**src/rtl/sync_fifo_cfg_pkg.sv**
```systemverilog
// Shared constants and read-mode type for the configurable synchronous FIFO.
package sync_fifo_cfg_pkg;

    localparam int DWIDTH_DEF    = 16;
    localparam int AWIDTH_DEF    = 3;
    localparam int AFULL_TH_DEF  = 6;
    localparam int AEMPTY_TH_DEF = 1;

    typedef enum logic {
        STD  = 1'b0,
        FWFT = 1'b1
    } rd_mode_e;

endpackage

```
**src/rtl/sync_fifo_cfg_dpram.sv**
```systemverilog
// Dual-port storage array: synchronous write port, asynchronous read port.
module fifo_dpram #(
    parameter int DWIDTH = 16,
    parameter int AWIDTH = 3
) (
    input  logic              clk,
    input  logic              we,
    input  logic [AWIDTH-1:0] waddr,
    input  logic [DWIDTH-1:0] wdata,
    input  logic [AWIDTH-1:0] raddr,
    output logic [DWIDTH-1:0] rdata
);

    logic [DWIDTH-1:0] mem_r [2**AWIDTH];

    // Write port; contents are deliberately not reset, pointers hide stale data
    always_ff @(posedge clk) begin
        if (we) begin
            mem_r[waddr] <= wdata;
        end
    end

    assign rdata = mem_r[raddr];

endmodule

```
**src/rtl/sync_fifo_cfg.sv**
```systemverilog
// Synchronous FIFO with configurable width, depth, thresholds and read mode
// (standard registered read or first-word-fall-through).
module sync_fifo_cfg
    import sync_fifo_cfg_pkg::*;
#(
    parameter int DWIDTH    = DWIDTH_DEF,
    parameter int AWIDTH    = AWIDTH_DEF,
    parameter int FWFT      = 0,
    parameter int AFULL_TH  = AFULL_TH_DEF,
    parameter int AEMPTY_TH = AEMPTY_TH_DEF
) (
    input  logic              clk,
    input  logic              rstn,
    input  logic              wren,
    input  logic              rden,
    input  logic [DWIDTH-1:0] din,
    output logic [DWIDTH-1:0] dout,
    output logic              full,
    output logic              empty,
    output logic              afull,
    output logic              aempty,
    output logic [AWIDTH:0]   count,
    output logic              ovf,
    output logic              udf
);

    localparam int DEPTH = 2**AWIDTH;
    localparam logic [AWIDTH:0] PTR_ONE   = {{AWIDTH{1'b0}}, 1'b1};
    localparam logic [AWIDTH:0] DEPTH_V   = DEPTH[AWIDTH:0];
    localparam logic [AWIDTH:0] AFULL_V   = AFULL_TH[AWIDTH:0];
    localparam logic [AWIDTH:0] AEMPTY_V  = AEMPTY_TH[AWIDTH:0];
    localparam rd_mode_e        MODE      = (FWFT != 0) ? sync_fifo_cfg_pkg::FWFT
                                                        : sync_fifo_cfg_pkg::STD;

    if (AWIDTH < 1) begin : g_bad_awidth
        $error("sync_fifo_cfg: AWIDTH must be at least 1");
    end
    if (DWIDTH < 1) begin : g_bad_dwidth
        $error("sync_fifo_cfg: DWIDTH must be at least 1");
    end
    if (FWFT != 0 && FWFT != 1) begin : g_bad_fwft
        $error("sync_fifo_cfg: FWFT must be 0 or 1");
    end
    if (AFULL_TH < 1 || AFULL_TH > DEPTH) begin : g_bad_afull
        $error("sync_fifo_cfg: AFULL_TH out of range 1..DEPTH");
    end
    if (AEMPTY_TH < 0 || AEMPTY_TH > DEPTH - 1) begin : g_bad_aempty
        $error("sync_fifo_cfg: AEMPTY_TH out of range 0..DEPTH-1");
    end

    logic [AWIDTH:0]   wr_ptr_r, rd_ptr_r, count_r;
    logic [AWIDTH:0]   wr_ptr_nxt_s, rd_ptr_nxt_s, count_nxt_s;
    logic              wr_acc_s, rd_acc_s;
    logic              full_r, empty_r, afull_r, aempty_r, ovf_r, udf_r;
    logic [DWIDTH-1:0] rdata_s, dout_r;

    fifo_dpram #(
        .DWIDTH (DWIDTH),
        .AWIDTH (AWIDTH)
    ) u_mem (
        .clk   (clk),
        .we    (wr_acc_s),
        .waddr (wr_ptr_r[AWIDTH-1:0]),
        .wdata (din),
        .raddr (rd_ptr_r[AWIDTH-1:0]),
        .rdata (rdata_s)
    );

    // Acceptance decisions and next pointer/occupancy values
    always_comb begin
        wr_acc_s = wren & ~full_r;
        rd_acc_s = rden & ~empty_r;
        if (wr_acc_s) begin
            wr_ptr_nxt_s = wr_ptr_r + PTR_ONE;
        end else begin
            wr_ptr_nxt_s = wr_ptr_r;
        end
        if (rd_acc_s) begin
            rd_ptr_nxt_s = rd_ptr_r + PTR_ONE;
        end else begin
            rd_ptr_nxt_s = rd_ptr_r;
        end
        count_nxt_s = wr_ptr_nxt_s - rd_ptr_nxt_s;
    end

    // Pointers, flags, error pulses and the standard-mode read register
    always_ff @(posedge clk or negedge rstn) begin
        if (!rstn) begin
            wr_ptr_r <= {(AWIDTH+1){1'b0}};
            rd_ptr_r <= {(AWIDTH+1){1'b0}};
            count_r  <= {(AWIDTH+1){1'b0}};
            full_r   <= 1'b0;
            empty_r  <= 1'b1;
            afull_r  <= 1'b0;
            aempty_r <= 1'b1;
            ovf_r    <= 1'b0;
            udf_r    <= 1'b0;
            dout_r   <= {DWIDTH{1'b0}};
        end else begin
            wr_ptr_r <= wr_ptr_nxt_s;
            rd_ptr_r <= rd_ptr_nxt_s;
            count_r  <= count_nxt_s;
            full_r   <= (count_nxt_s == DEPTH_V);
            empty_r  <= (count_nxt_s == {(AWIDTH+1){1'b0}});
            afull_r  <= (count_nxt_s >= AFULL_V);
            aempty_r <= (count_nxt_s <= AEMPTY_V);
            ovf_r    <= wren & full_r;
            udf_r    <= rden & empty_r;
            if (rd_acc_s) begin
                dout_r <= rdata_s;
            end
        end
    end

    // In FWFT mode the head entry is shown straight from the array
    assign dout   = (MODE == sync_fifo_cfg_pkg::FWFT) ? rdata_s : dout_r;
    assign full   = full_r;
    assign empty  = empty_r;
    assign afull  = afull_r;
    assign aempty = aempty_r;
    assign count  = count_r;
    assign ovf    = ovf_r;
    assign udf    = udf_r;

endmodule

```
**config.mk**
```make
export PLATFORM = asap7
export DESIGN_NAME = sync_fifo_cfg
export DESIGN_NICKNAME = d
export VERILOG_FILES = /design/src/rtl/sync_fifo_cfg_pkg.sv /design/src/rtl/sync_fifo_cfg_dpram.sv /design/src/rtl/sync_fifo_cfg.sv
export SDC_FILE = /design/constraint.sdc
export NUM_CORES = 1
export LEC_CHECK = 0
export BUFFER_PORTS_ARGS = -buffer_cell BUFx3_ASAP7_75t_R
export CORE_MARGIN = 2
export CORE_UTILIZATION = 34
export CORNER = BC
export CTS_CLUSTER_DIAMETER = 10
export CTS_CLUSTER_SIZE = 30
export DETAILED_ROUTE_END_ITERATION = 10
export HOLD_SLACK_MARGIN = 15.0
export PLACE_DENSITY = 0.57
export SYNTH_ARGS = -nofsm -noshare
export SYNTH_HDL_FRONTEND = slang
export SYNTH_SLANG_ARGS = --single-unit
export TNS_END_PERCENT = 20
```
**constraint.sdc**
```tcl
# times in ps, capacitances in fF
create_clock -name clk -period 546 [get_ports clk]
set_clock_uncertainty 20 [all_clocks]
set_input_delay 109.2 -clock clk [delete_from_list [all_inputs] [get_ports clk]]
set_output_delay 109.2 -clock clk [all_outputs]
set_load 2 [all_outputs]
```
# [Word-level counts from Yosys, hierarchy flattened]
# Memories as Yosys holds them, arrays and structs flattened. A register that Yosys moved wholly into a read port is not among the register bits.
# Index checks and enable logic that the tools add are counted.
[word_totals] regBits=18 latchBits=0 ram_bits=128 mem_bits_ro=0 in_bits=20 elab_cells=28 memories=1
[op_classes] addsub=3 multipliers=0 div=0 n_lt_le_gt_ge=2 n_eq_ne=1 n_shift=0 mux=4 bitwise=6 reduce_logical=2
[memory_table] memory="u_mem.mem_r" words=8 width=16 rd=1 rd_ports_with_merged_regs=1 write_ports=1 line="sync_fifo_cfg_dpram.sv:14" text="logic [DWIDTH-1:0] mem_r [2**AWIDTH];"
[op_table] cell="$add 4x1->4 const B" count=2
[op_table] cell="$mux 4" count=2
[op_table] cell="$and 1x1->1" count=4
[op_table] cell="$eq 4x4->1 const B" count=1
[op_table] cell="$ge 4x3->1 const B" count=1
[op_table] cell="$le 4x1->1 const B" count=1
[op_table] cell="$logic_not 4->1" count=1
[op_table] cell="$sub 4x4->4" count=1
[op_table] cell="$mux 1" count=2
[op_table] cell="$not 1->1" count=2
[op_table] cell="$logic_not 1->1" count=1

# [Longest topological paths before layout]
# Gate-level depths: netlist of run 1.
[logic_depth] ltp_word=5 depth_mapped=13

# [Modules after synthesis]
# A second synthesis of run 1 with hierarchy kept.
[hier_totals] cells_unflattened=810 hier_area_um2=107.440
[by_module_without_submodules] module="fifo_dpram" n_inst=1 cells_per_inst=652 area_each_um2=83.733 seq_area_each_um2=37.325
[by_module_without_submodules] module="sync_fifo_cfg" n_inst=1 cells_per_inst=158 area_each_um2=23.707 seq_area_each_um2=12.889

# [Worst setup path before layout of run 1]
# Ideal clock, no wire load.
[synth_timing] kind="in2reg" startpoint="input port rden" endpoint="register full_r, in the netlist full" t_arrival_ps=326.0 required_ps=511.1 path_slack_ps=185.1 stages=11 n_path_buf=0 path_cell_list="AND2x2 -> XNOR2x2 -> AND2x2 -> FAx1 -> FAx1 -> INVx1 -> OA211x2 -> AOI211x1 -> XNOR2x1 -> INVx3 -> AND4x2"
[synth_between] elab_chain_cells=4
[synth_lines] item="start: declaration" line="sync_fifo_cfg.sv:15" text="input logic rden,"
[synth_lines] item="$and 1x1->1" line="sync_fifo_cfg.sv:72" text="rd_acc_s = rden & ~empty_r;"
[synth_lines] item="$mux 4" line="sync_fifo_cfg.sv:78" text="if (rd_acc_s) begin"
[synth_lines] item="via rd_ptr_nxt_s[0]" line="sync_fifo_cfg.sv:52" text="logic [AWIDTH:0] wr_ptr_nxt_s, rd_ptr_nxt_s, count_nxt_s;"
[synth_lines] item="$sub 4x4->4" line="sync_fifo_cfg.sv:83" text="count_nxt_s = wr_ptr_nxt_s - rd_ptr_nxt_s;"
[synth_lines] item="via count_nxt_s[3]" line="sync_fifo_cfg.sv:52"
[synth_lines] item="$eq 4x4->1" line="sync_fifo_cfg.sv:103" text="full_r <= (count_nxt_s == DEPTH_V);"
[synth_lines] item="end signal: assignment" line="sync_fifo_cfg.sv:103"
[synth_lines] item="end: declaration" line="sync_fifo_cfg.sv:54" text="logic full_r, empty_r, afull_r, aempty_r, ovf_r, udf_r;"
# The timed path passes the listed nets, and every way through them passes these cells.

# [Worst setup path in the final report of run 1]
[layout_timing] startpoint="register rd_ptr_r[1]" endpoint="register full_r, in the netlist full"
[layout_between] elab_chain_cells=4
[layout_lines] item="start: declaration" line="sync_fifo_cfg.sv:51" text="logic [AWIDTH:0] wr_ptr_r, rd_ptr_r, count_r;"
[layout_lines] item="start signal: assignment" line="sync_fifo_cfg.sv:90" text="rd_ptr_r <= {(AWIDTH+1){1'b0}};"
[layout_lines] item="start signal: assignment" line="sync_fifo_cfg.sv:101" text="rd_ptr_r <= rd_ptr_nxt_s;"
[layout_lines] item="$add 4x1->4" line="sync_fifo_cfg.sv:79" text="rd_ptr_nxt_s = rd_ptr_r + PTR_ONE;"
[layout_lines] item="$mux 4 (*)" line="sync_fifo_cfg.sv:78"
[layout_lines] item="$sub 4x4->4 (*)" line="sync_fifo_cfg.sv:83"
[layout_lines] item="$eq 4x4->1 (*)" line="sync_fifo_cfg.sv:103"
# Mark *: on every way between the ends. The rest lies on a longest branch, timed or not.

==> impl_metrics.ini, run 1 <==
[setup_path]
cp-start-kind = flop
path_buf_inv = 2
crit_fanout = 34
critical_path_class = flop to flop
critPathMaxStageDelay_ps = 98
rr_worst_depth = 6
cp_slowest_cell = DFFASRHQNx1
setup.worst_path.end_class = flop
crit_cells = 6
path_delay_family = buffers and inverters
cp.required_ps = 573
crit_chain = BUFx3 -> INVx1 -> OA211x2 -> OR4x1 -> NAND2x1 -> AND4x2
cp.arrival_ps = 411

[sta]
clock.fmax_mhz = 2610
setup_viol = 0
finalMaxSlewViolations = 0
min_period_ps = 383
slew_headroom = 0.252
hold_viol = 0
setup_tns_ps = 0
min_period_over_period = 0.702
worst_pin_slew_ps = 239
rsz0062_at_grt = false

[drt]
topRoutingLayerUsed = M5
routed-wl-m3_um = 968
dr.pass1.iters = 4
drt-wirelength-per-cell_um = 2.11
vias = 6865
viasPerCell = 6.78
wl_m2_um = 1020
ant_nets = 0
wl_m4_um = 125
drt-initial-drc-count = 122
routed_wirelength_um = 2140
drc_errors = 0

[finish]
final_common_cell = NAND2x1
utilization = 0.383
mostFrequentLayoutCells = NAND2x1 (131), DFFHQNx1 (128), INVx1 (102)
area_growth_pct = 10.6
nets = 893
drive_above_1_share = 0.268
n_antenna_cell = 0

[global_route]
grt_max_degree = 77
grt_pass1_vias = 5945
grt_pass1_wl_um = 3290
grt_overflow = 0
track_usage = 0.0545

[job]
maxCapViolations = 0

[floorplan]
dieArea_sq_um = 473
die_x_um = 21.8
io_pins = 46
rows = 65
initial_core_util = 0.346
core_sq_um = 310
die_y_um = 21.8

[synth]
yosysTopAreaCell = DFFHQNx1
yosys-top-cells-area = DFFHQNx1 (35%), DFFASRHQNx1 (12%), NAND2x1 (11%)
ys_seq_area_frac = 0.468
synth_cells = 823
ys_types = 29
yosysWarnings = 1
async_flop_share = 0.210
synth_ff_type = DFFHQNx1
netlist_area_sq_um = 107
yosys.area.top_type_share = 0.348
ys_ff_latch = 162
syn_area_per_cell_sq_um = 0.130

[clock_tree]
cts_post_setup_buffers_inserted = 0
htree_levels = 4
post_cts_resized = 0
clk_path_buf_depth = 2
cts_root_buf = BUFx4
cts_buffers = 17
ctsHoldBuffers = 0
clk_pin_slew_ps = 13
cts_tree = done
cts.sinks = 162
clkLatencyLatePin_ps = 63

[placement]
dpl.hpwl_um = 1290
numPortBuffers = 45
gp_congestion = 0.529

[power]
p_per_area_mw_per_mm2 = 22300
peakVddDrop_uv = 4960
p_leak_nw = 68.1

[status]
status = finished clean

[min_path]
worstHoldPathType = flop to flop
hold_depth = 2
[synth_stat cells (all sizes together) (8+ instances only)]
cell         n
NAND2      132
DFFHQN     128
INV        103
AO21        79
OA211       67
OA21        66
NOR2        64
BUF         55
OR3         37
DFFASRHQN   34
AND3        21
XNOR2        8
[where the power goes]
| group | internal [mW] | switching (mW) |
|---|---|---|
| logic | 0.656 | 0.535 |
| clock network | 0.247 | 0.182 |
| registers | 0.846 | 0.178 |
| total | 1.75 | 0.896 |
[state kept, by name (all words and copies together) (netlist names)]
name,cells
count,4
u_mem.mem_r,128
aempty,1
udf,1
afull,1
rd_ptr_r,4
empty,1
full,1
ovf,1
dout,16
wr_ptr_r,4
[cell families (layout without fill, tap and decap cells)]
kind of cell	after synthesis	after routing	share of synthesized area
buffers and inverters	158	185	0.0798
AND/OR/NAND/NOR	273	273	0.225
XOR/XNOR	11	11	0.0166
other	1	34	0.000408
adder cells (fa/ha/maj)	2	2	0.00381
AO/OA/AOI/OAI	216	216	0.206
flip-flops	162	162	0.468
[worst paths after layout]
check / slack, ps / from / end
worst max-delay path: 163 / rd_ptr_r[1] / full
worst min-delay path: 25 / u_mem.mem_r[7][3] / u_mem.mem_r[7][3]
worst max register to register: 163 / rd_ptr_r[1] / full
worst min register to register: 25 / u_mem.mem_r[7][3] / u_mem.mem_r[7][3]
max in group asynchronous: 427 / rstn / aempty
min in group asynchronous: 33 / rstn / udf
[worst reg2reg max path, stage delays in order, from the launching register on]
cell         delay, ps
DFFASRHQNx1         98
BUFx3               40
INVx1               70
OA211x2             71
OR4x1               31
NAND2x1             13
AND4x2              26
[layer usage]
| metal | vias to the layer above | global-route usage |
|---|---|---|
| M7 | - | 0 |
| M4 | 34 | 0.0180 |
| M3 | 235 | 0.0993 |
| M6 | 0 | 0 |
| M5 | 0 | 0.0109 |
| M2 | 3851 | 0.138 |
| M1 | 2745 | - |
[cell type report]
| type | instances | area [sq um] |
|---|---|---|
| Clock buffer | 22 | 4.58 |
| Clock inverter | 9 | 1.02 |
| Fill cell | 1507 | 191 |
| Inverter | 103 | 4.53 |
| Multi-Input combinational cell | 502 | 48.4 |
| Sequential cell | 162 | 50.2 |
| Tap cell | 130 | 3.79 |
| Tie cell | 34 | 1.49 |
| Timing Repair Buffer | 51 | 4.52 |
[metrics by stage]
step / hold slack (ps) / instance area (sq um) / setup WS, ps / total power, mW / instances
after floorplan: 24.1 / 109 / 185 / 2.07 / 856
after global placement: 24.9 / 113 / 126 / 2.23 / 982
after CTS: 25.3 / 119 / 167 / 2.66 / 1013
after global routing: 25.8 / 119 / 153 / 2.74 / 1013
final: 25.2 / 119 / 163 / 2.64 / 1013
after detailed placement: 24.8 / 113 / 124 / 2.23 / 982
Note: power is estimated with default switching activity, not from simulation.
==> run 2, diff against run 1 <==
--- a/config.mk
+++ b/config.mk
@@ -13,7 +13,7 @@
 export CTS_CLUSTER_SIZE = 30
 export DETAILED_ROUTE_END_ITERATION = 10
 export HOLD_SLACK_MARGIN = 15.0
-export PLACE_DENSITY = 0.57
+export PLACE_DENSITY = 0.58
 export SYNTH_ARGS = -nofsm -noshare
 export SYNTH_HDL_FRONTEND = slang
 export SYNTH_SLANG_ARGS = --single-unit
==> constraint.sdc (replaced) <==
# times in ps, capacitances in fF
create_clock -name clk -period 310 [get_ports clk]
set_clock_uncertainty 20 [all_clocks]
set_input_delay 62 -clock clk [delete_from_list [all_inputs] [get_ports clk]]
set_output_delay 62 -clock clk [all_outputs]
set_load 2 [all_outputs]
==> impl_metrics.ini, run 2 (synthesis results as in run 1) <==
[finish]
nets = 960
drive_above_1_share = 0.322
mostFrequentLayoutCells = NAND2x1 (131), DFFHQNx1 (128), INVx1 (101)
n_antenna_cell = 0
largest_reg_flops = 128
final_common_cell = NAND2x1
regMostFlops = u_mem.mem_r
area_growth_pct = 15.3

[clock_tree]
cts_buffers = 17
clkLatencyLatePin_ps = 64
cts.sinks = 162
cts_root_buf = BUFx4
clk_path_buf_depth = 2
htree_levels = 4
clk_pin_slew_ps = 15
cts_tree = done

[drt]
drt-wirelength-per-cell_um = 2.00
vias = 7195
wl_m2_um = 1060
drt-initial-drc-count = 151
drc_errors = 0
dr.pass1.iters = 3
viasPerCell = 6.66
ant_nets = 0
wl_m4_um = 122
routed-wl-m3_um = 951
routed_wirelength_um = 2160

[floorplan]
initial_core_util = 0.346
io_pins = 46
dieArea_sq_um = 473
core_sq_um = 310
die_x_um = 21.8
die_y_um = 21.8
rows = 65

[sta]
clock.fmax_mhz = 3080
layout_setup_ws_ps = -14.7
min_period_ps = 325
setup_viol = 5
rsz0062_at_grt = true
setup_tns_ps = -53.3
worst_pin_slew_ps = 182
hold_viol = 0
slew_headroom = 0.431
finalMaxSlewViolations = 0
min_period_over_period = 1.05

[power]
p_leak_nw = 72.6
p_per_area_mw_per_mm2 = 37900
peakVddDrop_uv = 8150

[global_route]
grt_max_degree = 98
track_usage = 0.0555
grt_pass1_wl_um = 3370
grt_overflow = 0
grt_pass1_vias = 6227

[job]
maxCapViolations = 0

[setup_path]
critPathMaxStageDelay_ps = 55
cp-start-kind = flop
crit_fanout = 97
setup.worst_path.end_class = flop
cp.arrival_ps = 355
cp.required_ps = 341
crit_chain = BUFx6f -> BUFx4f -> NAND2x1 -> OA211x2 -> OR3x1 -> AND3x1 -> AO21x1
critical_path_class = flop to flop
cp_slowest_cell = DFFASRHQNx1

[status]
violations = setup timing
status = finished, violations left

[placement]
dpl.hpwl_um = 1330
place_ws_ps = -16.2
gp_congestion = 0.529
numPortBuffers = 45

[min_path]
worstHoldPathType = input pin to flop
[run 2: layout make-up]
type | instances | area (sq um)
well taps | 130 | 3.79
repair buffers | 118 | 10.1
clock inverters | 13 | 1.25
multi-input cells | 502 | 48.4
inverters | 103 | 4.55
fillers | 1540 | 186
flip-flops and latches | 162 | 50.2
clock buffers | 19 | 3.88
tie cells | 34 | 1.49
[run 2: critical path: cells and delay by family (launching register included)]
family          cells  cell delay, ps
buf+inv             2              88
compound gates      2              34
flops               1              55
simple gates        3              50
[run 2: final timing paths]
kind,start,endpoint,slack [ps],depth (start not counted)
max,rd_ptr_r[0],dout[6],-15,7
min,wren,ovf,20,4
max reg2reg,rd_ptr_r[0],dout[6],-15,7
min reg2reg,u_mem.mem_r[7][14],u_mem.mem_r[7][14],25,2
max in group asynchronous,rstn,aempty,195,3
min in group asynchronous,rstn,udf,21,3
[run 2: per-layer routing]
layer  part of all wire  up-vias  GRT usage
M3                 0.44      251     0.0989
M1                    -     2880          -
M5                0.012        0     0.0101
M7                    0        -          0
M6                    0        0          0
M4                0.056       23     0.0157
M2                 0.49     4041      0.146
[run 2: power breakdown]
part | internal, mW | switching [mW]
Combinational | 1.20 | 0.999
Clock | 0.381 | 0.343
Sequential | 1.49 | 0.273
Total | 3.07 | 1.61
[run 2: repair_timing]
item | CTS | global route
endpoints found under the hold margin | 163 | 0
resized for setup | 0 | 2
hold buffers | 38 | 0
setup buffers | 0 | 1
setup endpoints to repair | 0 | 7
[run 2: metrics by stage]
step	hold slack, ps	utilization	power, mW	instance area, sq um	cells
after detailed placement	24.7	0.373	3.97	116	1010
after global placement	24.9	0.373	3.96	116	1010
after global routing	17.1	0.399	4.85	124	1081
after floorplan	16.2	-	3.66	109	856
final	19.8	0.399	4.68	124	1081
after CTS	18.7	0.399	4.70	124	1080
==> run 3, diff against run 2 <==
--- a/config.mk
+++ b/config.mk
@@ -5,6 +5,7 @@
 export SDC_FILE = /design/constraint.sdc
 export NUM_CORES = 1
 export LEC_CHECK = 0
+export ABC_AREA = 1
 export BUFFER_PORTS_ARGS = -buffer_cell BUFx3_ASAP7_75t_R
 export CORE_MARGIN = 2
 export CORE_UTILIZATION = 34
==> constraint.sdc (replaced) <==
# times in ps, capacitances in fF
create_clock -name clk -period 310 [get_ports clk]
set_clock_uncertainty 20 [all_clocks]
set_input_delay 31 -clock clk [delete_from_list [all_inputs] [get_ports clk]]
set_output_delay 31 -clock clk [all_outputs]
set_load 2 [all_outputs]
==> impl_metrics.ini, run 3 <==
[status]
status = finished clean

[finish]
instances_no_fill = 1065
n_antenna_cell = 0
final_common_cell = AO21x1
drive_above_1_share = 0.354
largest_reg_flops = 128
utilization = 0.412
mostFrequentLayoutCells = AO21x1 (176), DFFHQNx1 (128), NAND2x1 (110)
fin_area_sq_um = 125
nets = 946
fillers = 1546
area_growth_pct = 18.5
regMostFlops = u_mem.mem_r

[floorplan]
core_sq_um = 302
die_x_um = 21.6
rows = 64
io_pins = 46
die_y_um = 21.6
initial_core_util = 0.348
dieArea_sq_um = 466

[sta]
min_period_ps = 272
setup_viol = 0
setup_tns_ps = 0
hold_slack_ps = 17.9
hold_viol = 0
rsz0062_at_grt = false
worst_pin_slew_ps = 132
min_period_over_period = 0.879
clock.fmax_mhz = 3670
finalMaxSlewViolations = 0
slew_headroom = 0.589

[placement]
place_inst = 938
gp_congestion = 0.529
postPlaceCellArea_sq_um = 112
numPortBuffers = 45
dpl.hpwl_um = 1300

[synth]
synth_ff_type = DFFHQNx1
yosys-top-cells-area = DFFHQNx1 (36%), AO21x1 (15%), DFFASRHQNx1 (12%)
yosysWarnings = 1
ys_seq_area_frac = 0.478
synth_cells = 762
yosysMostFrequentCell = AO21x1
syn_area_per_cell_sq_um = 0.138
async_flop_share = 0.210
ys_ff_latch = 162
yosys.area.top_type_share = 0.355
netlist_area_sq_um = 105
yosysTopAreaCell = DFFHQNx1
synthTopCellsByCount = AO21x1 (176), DFFHQNx1 (128), NAND2x1 (110)
ys_types = 28

[global_route]
grt_max_degree = 45
grt_pass1_wl_um = 3380
grt_pass1_vias = 6492
grt_overflow = 0
track_usage = 0.0570

[drt]
ant_nets = 0
viasPerCell = 6.60
drc_errors = 0
routed_wirelength_um = 2150
drt-initial-drc-count = 125
wl_m2_um = 979
dr.pass1.iters = 4
routed-wl-m3_um = 1020
vias = 7030
drt-wirelength-per-cell_um = 2.02
wl_m4_um = 112

[setup_path]
crit_fanout = 12
cp_slowest_cell = DFFASRHQNx1
path_delay_family = simple AND/OR/NAND/NOR gates
critPathMaxStageDelay_ps = 50
crit_chain = NAND2x2 -> XOR2x1 -> INVx1 -> NOR2x1 -> FAx1 -> FAx1 -> INVx1 -> AOI21x1 -> OAI21x1 -> NOR2x1
setup.worst_path.end_class = flop
path_buf_inv = 2
critical_path_class = flop to flop
cp.arrival_ps = 300
cp-start-kind = flop
cp.required_ps = 338

[clock_tree]
htree_levels = 4
cts_post_setup_buffers_inserted = 0
clk_pin_slew_ps = 13
cts.sinks = 162
clk_path_buf_depth = 2
clkLatencyLatePin_ps = 63
cts_tree = done
cts_root_buf = BUFx4
cts_buffers = 17

[power]
pwr-share-clk = 0.157
internal_power_mw = 3.09
combinationalPowerShare = 0.472
p_per_area_mw_per_mm2 = 37700
power.net_switching_mw = 1.62
peakVddDrop_uv = 7170
p_leak_nw = 70.3
swShare = 0.344
p_seq_frac = 0.371

[min_path]
worstHoldPathType = input pin to flop

[job]
maxCapViolations = 0
## run 3: routing by layer
metal | GRT usage | share of wire
M2 | 0.139 | 0.46
M3 | 0.111 | 0.48
M4 | 0.0135 | 0.052
M5 | 0.0129 | 0.015
M6 | 0 | 0
M7 | 0 | 0
## run 3: power by group through the flow
stage	logic (mW)	registers, mW	clock network (mW)
floorplan	1.92	1.72	0
detailed placement	2.16	1.77	0
global placement	2.15	1.77	0
finish	2.22	1.75	0.737
CTS	2.23	1.75	0.745
global route	2.33	1.77	0.767
## run 3: layout make-up
cell class	count	area, sq um	area share
clock buffer	22	4.40	0.0354
clock inverter	10	0.875	0.00702
inverter	41	1.85	0.0149
multi-input combinational	506	49.0	0.393
sequential	162	50.2	0.403
tap	128	3.73	0.0300
tie	34	1.49	0.0119
timing repair buffer	162	13.0	0.105
## run 3: worst min-delay path: cells and delay by family
kind            cells  cell delay [ps]
buf+inv             5               63
compound gates      1               18
## run 3: final timing paths
kind	startpoint	end	slack, ps	cells past startpoint
max	empty	aempty	38	10
min	din[14]	u_mem.mem_r[3][14]	18	6
max reg2reg	empty	aempty	38	10
min reg2reg	dout[2]	dout[2]	20	1
max in group asynchronous	rstn	empty	181	6
min in group asynchronous	rstn	dout[4]	24	6
## run 3: cell families (layout without fill, tap and decap cells)
group | after synthesis | in the layout | share of synthesized area
DFF | 162 | 162 | 0.478
other | 1 | 34 | 0.000416
AOI/OAI and AO/OA | 295 | 295 | 0.270
xor gates and xnor gates | 10 | 10 | 0.0155
adders and majority gates | 2 | 2 | 0.00388
buffers and inverters | 93 | 235 | 0.0562
and+or+nand+nor | 199 | 199 | 0.177
## run 3: metrics by stage
step           total power [mW]  setup WS, ps
2_1_floorplan              3.64          36.2
3_3_place_gp               3.93          40.2
3_5_place_dp               3.93          40.5
4_1_cts                    4.73          36.5
5_1_grt                    4.86          27.3
6_report                   4.70          37.6
## run 3: what timing repair did
action,4_1_cts,5_1_grt
resized for setup,0,0
hold buffers,95,0
hold endpoints to repair,182,0
